**src/rtl/multicycle_controller.sv**
```systemverilog
// Multicycle MIPS-style main controller: one state per micro-step, outputs decoded from state.
// Optional jal/jr support is compiled in with `define CTRL_JAL_JR_EN.
module multicycle_controller (
  input  logic       clk,
  input  logic       rst,
  input  logic [5:0] opc,
  input  logic [5:0] func,
  input  logic       zero,
  output logic       PCLoad,
  output logic       IorD,
  output logic       MemRead,
  output logic       MemWrite,
  output logic       IRWrite,
  output logic       RegDst1,
  output logic       JalSig1,
  output logic       MemToReg,
  output logic       JalSig2,
  output logic       RegWrite,
  output logic       ALUSrcA,
  output logic [1:0] ALUSrcB,
  output logic [1:0] PCSrc,
  output logic [2:0] ALUOperation,
  output logic       illegal
);

  localparam logic [2:0] ALU_ADD = 3'b010;
  localparam logic [2:0] ALU_SUB = 3'b110;
  localparam logic [2:0] ALU_AND = 3'b000;
  localparam logic [2:0] ALU_OR  = 3'b001;
  localparam logic [2:0] ALU_SLT = 3'b111;

  localparam logic [5:0] OP_R    = 6'b000000;
  localparam logic [5:0] OP_LW   = 6'b100011;
  localparam logic [5:0] OP_SW   = 6'b101011;
  localparam logic [5:0] OP_BEQ  = 6'b000100;
  localparam logic [5:0] OP_ADDI = 6'b001000;
  localparam logic [5:0] OP_SLTI = 6'b001010;
  localparam logic [5:0] OP_J    = 6'b000010;
`ifdef CTRL_JAL_JR_EN
  localparam logic [5:0] OP_JAL  = 6'b000011;
  localparam logic [5:0] FN_JR   = 6'b001000;
`endif

  typedef enum logic [3:0] {
    FETCH, DECODE, MEM_ADR, MEM_RD, MEM_WB, MEM_WR, R_EX, R_WB,
    BEQ, JMP, IMM_EX, IMM_WB
`ifdef CTRL_JAL_JR_EN
    , JAL, JR
`endif
  } state_e;

  typedef struct packed {
    logic       pc_load;
    logic       iord;
    logic       mem_read;
    logic       mem_write;
    logic       ir_write;
    logic       reg_dst1;
    logic       jal1;
    logic       mem_to_reg;
    logic       jal2;
    logic       reg_write;
    logic       alu_src_a;
    logic [1:0] alu_src_b;
    logic [1:0] pc_src;
    logic [2:0] alu_op;
    logic       illegal;
  } ctrl_t;

  state_e state_q, state_d;
  ctrl_t  ctl, ctl_o;

  always_comb begin
    state_d = FETCH;
    ctl     = '0;
    case (state_q)
      FETCH: begin
        ctl.mem_read  = 1'b1;
        ctl.ir_write  = 1'b1;
        ctl.alu_src_b = 2'd1;
        ctl.alu_op    = ALU_ADD;
        ctl.pc_load   = 1'b1;
        state_d       = DECODE;
      end
      DECODE: begin
        // Precompute the branch target while the opcode is decoded
        ctl.alu_src_b = 2'd3;
        ctl.alu_op    = ALU_ADD;
        case (opc)
          OP_R: begin
            state_d = R_EX;
`ifdef CTRL_JAL_JR_EN
            if (func == FN_JR) state_d = JR;
`endif
          end
          OP_LW, OP_SW:     state_d = MEM_ADR;
          OP_BEQ:           state_d = BEQ;
          OP_ADDI, OP_SLTI: state_d = IMM_EX;
          OP_J:             state_d = JMP;
`ifdef CTRL_JAL_JR_EN
          OP_JAL:           state_d = JAL;
`endif
          default: begin
            ctl.illegal = 1'b1;
            state_d     = FETCH;
          end
        endcase
      end
      MEM_ADR: begin
        ctl.alu_src_a = 1'b1;
        ctl.alu_src_b = 2'd2;
        ctl.alu_op    = ALU_ADD;
        state_d       = (opc == OP_LW) ? MEM_RD : MEM_WR;
      end
      MEM_RD: begin
        ctl.iord     = 1'b1;
        ctl.mem_read = 1'b1;
        state_d      = MEM_WB;
      end
      MEM_WB: ctl.reg_write = 1'b1;
      MEM_WR: begin
        ctl.iord      = 1'b1;
        ctl.mem_write = 1'b1;
      end
      R_EX: begin
        ctl.alu_src_a = 1'b1;
        state_d       = R_WB;
        case (func)
          6'b100000: ctl.alu_op = ALU_ADD;
          6'b100010: ctl.alu_op = ALU_SUB;
          6'b100100: ctl.alu_op = ALU_AND;
          6'b100101: ctl.alu_op = ALU_OR;
          6'b101010: ctl.alu_op = ALU_SLT;
          default: begin
            ctl.illegal = 1'b1;
            state_d     = FETCH;
          end
        endcase
      end
      R_WB: begin
        ctl.reg_write  = 1'b1;
        ctl.reg_dst1   = 1'b1;
        ctl.mem_to_reg = 1'b1;
      end
      BEQ: begin
        // Branch taken is resolved in this cycle from the live zero flag
        ctl.alu_src_a = 1'b1;
        ctl.alu_op    = ALU_SUB;
        ctl.pc_src    = 2'd2;
        ctl.pc_load   = zero;
      end
      IMM_EX: begin
        ctl.alu_src_a = 1'b1;
        ctl.alu_src_b = 2'd2;
        ctl.alu_op    = (opc == OP_SLTI) ? ALU_SLT : ALU_ADD;
        state_d       = IMM_WB;
      end
      IMM_WB: begin
        ctl.reg_write  = 1'b1;
        ctl.mem_to_reg = 1'b1;
      end
      JMP: begin
        ctl.pc_load = 1'b1;
        ctl.pc_src  = 2'd1;
      end
`ifdef CTRL_JAL_JR_EN
      JAL: begin
        ctl.pc_load   = 1'b1;
        ctl.reg_write = 1'b1;
        ctl.jal1      = 1'b1;
        ctl.jal2      = 1'b1;
        ctl.pc_src    = 2'd1;
      end
      JR: begin
        ctl.pc_load = 1'b1;
        ctl.pc_src  = 2'd3;
      end
`endif
      default: state_d = FETCH;
    endcase
  end

  always_ff @(posedge clk or negedge rst) begin
    if (!rst) state_q <= FETCH;
    else      state_q <= state_d;
  end

  // Reset silences every strobe immediately, not just at the next edge
  assign ctl_o = rst ? ctl : '0;

  assign PCLoad       = ctl_o.pc_load;
  assign IorD         = ctl_o.iord;
  assign MemRead      = ctl_o.mem_read;
  assign MemWrite     = ctl_o.mem_write;
  assign IRWrite      = ctl_o.ir_write;
  assign RegDst1      = ctl_o.reg_dst1;
  assign JalSig1      = ctl_o.jal1;
  assign MemToReg     = ctl_o.mem_to_reg;
  assign JalSig2      = ctl_o.jal2;
  assign RegWrite     = ctl_o.reg_write;
  assign ALUSrcA      = ctl_o.alu_src_a;
  assign ALUSrcB      = ctl_o.alu_src_b;
  assign PCSrc        = ctl_o.pc_src;
  assign ALUOperation = ctl_o.alu_op;
  assign illegal      = ctl_o.illegal;

endmodule

```
**config.mk**
```make
export PLATFORM = ihp-sg13g2
export DESIGN_NAME = multicycle_controller
export DESIGN_NICKNAME = d
export VERILOG_FILES = /design/src/rtl/multicycle_controller.sv
export SDC_FILE = /design/constraint.sdc
export NUM_CORES = 1
export LEC_CHECK = 0
export BUFFER_PORTS_ARGS = -buffer_cell sg13g2_buf_2
export CORE_AREA = 30 30 93 96
export CTS_BUF_LIST = sg13g2_buf_4
export CTS_CLUSTER_DIAMETER = 100
export DETAILED_ROUTE_END_ITERATION = 6
export DIE_AREA = 0 0 123 126
export PLACE_DENSITY = 0.52
export SYNTH_ARGS = -nofsm -noshare
export SYNTH_HDL_FRONTEND = slang
export SYNTH_SLANG_ARGS = --single-unit
```
**constraint.sdc**
```tcl
create_clock -name clk -period 1.4 [get_ports clk]
set_input_delay 0.14 -clock clk [delete_from_list [all_inputs] [get_ports clk]]
set_output_delay 0.14 -clock clk [all_outputs]
set_load 0.05 [all_outputs]
```
==> reports/metrics.csv <==
stage,metric,value,unit
run_status,status,"complete, no violations",
clock_tree,cts_setup_buffers,0,
route,ant_nets,0,
sta,drv_fanout,0,
cells_and_area,largest_reg_flops,4,
die,die_h,126,µm
setup_path,rr_endpoint,state_q[3]$_DFF_PN0_,
clock_tree,worstSkewPairLatency,0.15,ns
clock_tree,clk_pin_slew,0.03,ns
synth,synth-simple-area-share,52.60,%
global_routing,overflow,0,
global_routing,antenna_found_initial,0,
global_routing,grt_start_max_net_pins,9,
cells_and_area,drive_above_1_share,26.39,%
die,initial_core_util,30.54,%
setup_path,critical-path-top-delay-family,simple AND/OR/NAND/NOR gates,
setup_path,cp.required,1.26,ns
synth,synthXorXnorAreaFrac,2.371,%
power,p_switching,297.1,µW
clock_tree,cts_buffers,3,
power,switching_share,44.90,%
route,drc,0,
synth,synth_comb_area_leader,simple AND/OR/NAND/NOR gates,
cells_and_area,nFillCells,286,
global_routing,grt_pass1_vias,863,
setup_path,cp_max_fo,7,
sta,drv_slew,0,
setup_path,worst_r2r_path_depth,4,
route,drt-pass1-iter-count,4,
sta,post-route-min-period,1.317,ns
die,rows,17,
setup_path,cp.depth,5,
route,routed_wl,3.808,mm
sta,hold_viol,0,
power,clockPowerShare,16.3,%
power,peakVddDrop,5.513,mV
clock_tree,post_cts_resized,0,
cells_and_area,fin_cells,144,
die,boundaryPins,34,
setup_path,crit_arrival,1.18,ns
placed_design,dp_slack,0.2462,ns
die,dieWidth,123,µm
sta,setup_violations,0,
setup_path,rrSetupSlack,0.46,ns
die,die_area,0.01550,mm²
clock_tree,cts_hold_buf,0,
power,p_leak,0.1593,µW
cells_and_area,layout.nets,161,
setup_path,start_kind,register,
setup_path,worstSetupStartpoint,state_q[2]$_DFF_PN0_,
power,power_density,442.5,mW/mm²
setup_path,setup.worst_path.end,ALUOperation[1],
synth,synth.distinct_cells,29,
setup_path,cp_slowest_cell,dfrbpq_1,
clock_tree,cts_tree,done,
setup_path,endpoint_kind,output pin,
cells_and_area,areaGrowthSynthToFinish,22.07,%
placed_design,gp_congestion,0.5169,
synth,synth_mux_area_share,0,%
synth,syn_area_per_cell,11.24,µm²
sta,hold_ws,0.1769,ns
synth,netlist_area,0.001225,mm²
power,seqPwrFrac,31.0,%
power,intPower,364.4,µW
global_routing,grt_pass1_wl,5.810,mm
synth,synth_compound_area_share,17.18,%
sta,finalCritPeriodShare,94.10,%
global_routing,grt_util_all_layers,3.344,%
power,combPwrFrac,52.8,%
sta,finClkSkew,0.001213,ns
cells_and_area,seq_area,196.0,µm²
route,drt_iter0_markers,77,
synth,synth-seq-area-share,16.00,%
die,core_area,0.004010,mm²
cells_and_area,largest-register,state_q,
setup_path,path_cells,nor2b_2 > nand3_1 > nand3b_1 > a21oi_1 > buf_2,
cells_and_area,final_core_util,37.29,%
clock_tree,clock_path_buffers,2,
route,routed-wl-metal3,1.519,mm
sta,rsz0062_at_grt,false,
synth,synth_top_cell_by_area,dfrbpq_1,
sta,setup_tns,0,ns
cells_and_area,reg_top3,state_q x4,
route,metal2_length,2.150,mm
sta,fmaxAchievable,0.7591,GHz
cells_and_area,multi_input_area,883.6,µm²
route,wl_per_cell,26.44,µm
setup_path,max_stage_delay,0.26,ns
sta,relSlewSlack,92.59,%
setup_path,path_buf_inv,1,
clock_tree,cts.sinks,4,
cells_and_area,antennaDiodeCount,0,
setup_path,worstReg2RegStart,state_q[0]$_DFF_PN0_,
die,taps,0,
clock_tree,htree_levels,1,
synth,synth_ff_type,dfrbpq_1,
setup_path,path_class,register to output pin,
route,via_count,861,
synth,synth_warnings,1,
synth,synth_cells,109,
route,viasPerCell,5.979,
placed_design,io_buffers,31,
placed_design,dp_hpwl,3.274,mm
placed_design,dp_cells,141,
route,dr_wl_metal4,138,µm
synth,synth_top_area_share,16.00,%
clock_tree,cts-root-buf,buf_4,
min_path,hp-class,primary input to asynchronous set/reset pin,
synth,ys_ff_latch,4,
sta,worst_slack,0.08266,ns
sta,tightest_slew,0.1857,ns
synth,netlist_top_cells_area,"dfrbpq_1, o21ai_1, nor2_1",
run,drv_cap,0,
[how the worst min path moves through the flow]
stage / slack (ns) / cells after the start / startpoint / to
floorplan: 0.24 / 0 / rst / state_q[0]$_DFF_PN0_
global placement: 0.33 / 1 / rst / state_q[0]$_DFF_PN0_
detailed placement: 0.33 / 1 / rst / state_q[3]$_DFF_PN0_
CTS: 0.17 / 1 / rst / state_q[3]$_DFF_PN0_
global route: 0.17 / 1 / rst / state_q[3]$_DFF_PN0_
finish: 0.18 / 1 / rst / state_q[3]$_DFF_PN0_
[synth_stat cells (2+ instances only)]
| library cell | instances |
|---|---|
| o21ai_1 | 13 |
| nand2_1 | 7 |
| nor3_2 | 2 |
| or2_1 | 3 |
| and4_1 | 2 |
| nand3_1 | 3 |
| a22oi_1 | 2 |
| nor3_1 | 7 |
| nand4_1 | 4 |
| and3_1 | 2 |
| nor2b_1 | 4 |
| a21o_1 | 2 |
| and2_1 | 5 |
| xnor2_1 | 2 |
| inv_1 | 6 |
| buf_1 | 3 |
| nor2_1 | 15 |
| nand2b_1 | 5 |
| a21oi_1 | 5 |
| nor4_1 | 4 |
| dfrbpq_1 | 4 |
| nor2b_2 | 2 |
[through the flow]
stage | instance area [µm²] | total power (µW)
after global placement | 1452 | 553.9
after detailed placement | 1452 | 552.7
after floorplan | 1232 | 477.4
after global routing | 1495 | 693.9
final | 1495 | 661.6
after CTS | 1495 | 663.9
[kinds of logic after synthesis]
logic type	after synthesis
AND/OR/NAND/NOR	68
AO/OA/AOI/OAI	22
buffers and inverters	12
flip-flops	4
XOR/XNOR	2
other	1
[final cells by class]
type                            count  share of cell area, %
Clock buffer                        3                  2.913
Inverter                            6                  2.184
Multi-Input combinational cell     92                  59.10
Sequential cell                     4                  13.11
Tie cell                            2                 0.9709
Timing Repair Buffer               37                  21.72
[worst reg2reg max path: stages, from the launching register on]
cell	delay, ns
dfrbpq_1	0.24
nand2b_1	0.21
nand2b_1	0.16
o21ai_1	0.11
and2_1	0.11
[layout by cell type (no fill, tap or decap), types with 3 or more instances in the layout]
| cell type | instances |
|---|---|
| buf_2 | 31 |
| nor2_1 | 15 |
| o21ai_1 | 13 |
| nand2_1 | 7 |
| nor3_1 | 7 |
| inv_1 | 6 |
| buf_1 | 6 |
| nand2b_1 | 5 |
| and2_1 | 5 |
| a21oi_1 | 5 |
| nor2b_1 | 4 |
| nand4_1 | 4 |
| nor4_1 | 4 |
| dfrbpq_1 | 4 |
| or2_1 | 3 |
| nand3_1 | 3 |
| buf_4 | 3 |
[metal layers]
metal   up-vias  track usage (%)  share of wire (%)
Metal4        0                0                3.6
Metal2      386            9.172                 56
Metal3       24            4.773                 40
Metal1      451                -                  -
Metal5        -                0                  0
[power groups by stage]
stage          combinational (µW)  sequential, µW  clock, µW
2_1_floorplan                 286             192          0
3_3_place_gp                  347             207          0
3_5_place_dp                  347             206          0
4_1_cts                       348             204        111
5_1_grt                       370             206        118
6_report                      349             205        108
Power figures use the tool's default switching activity.
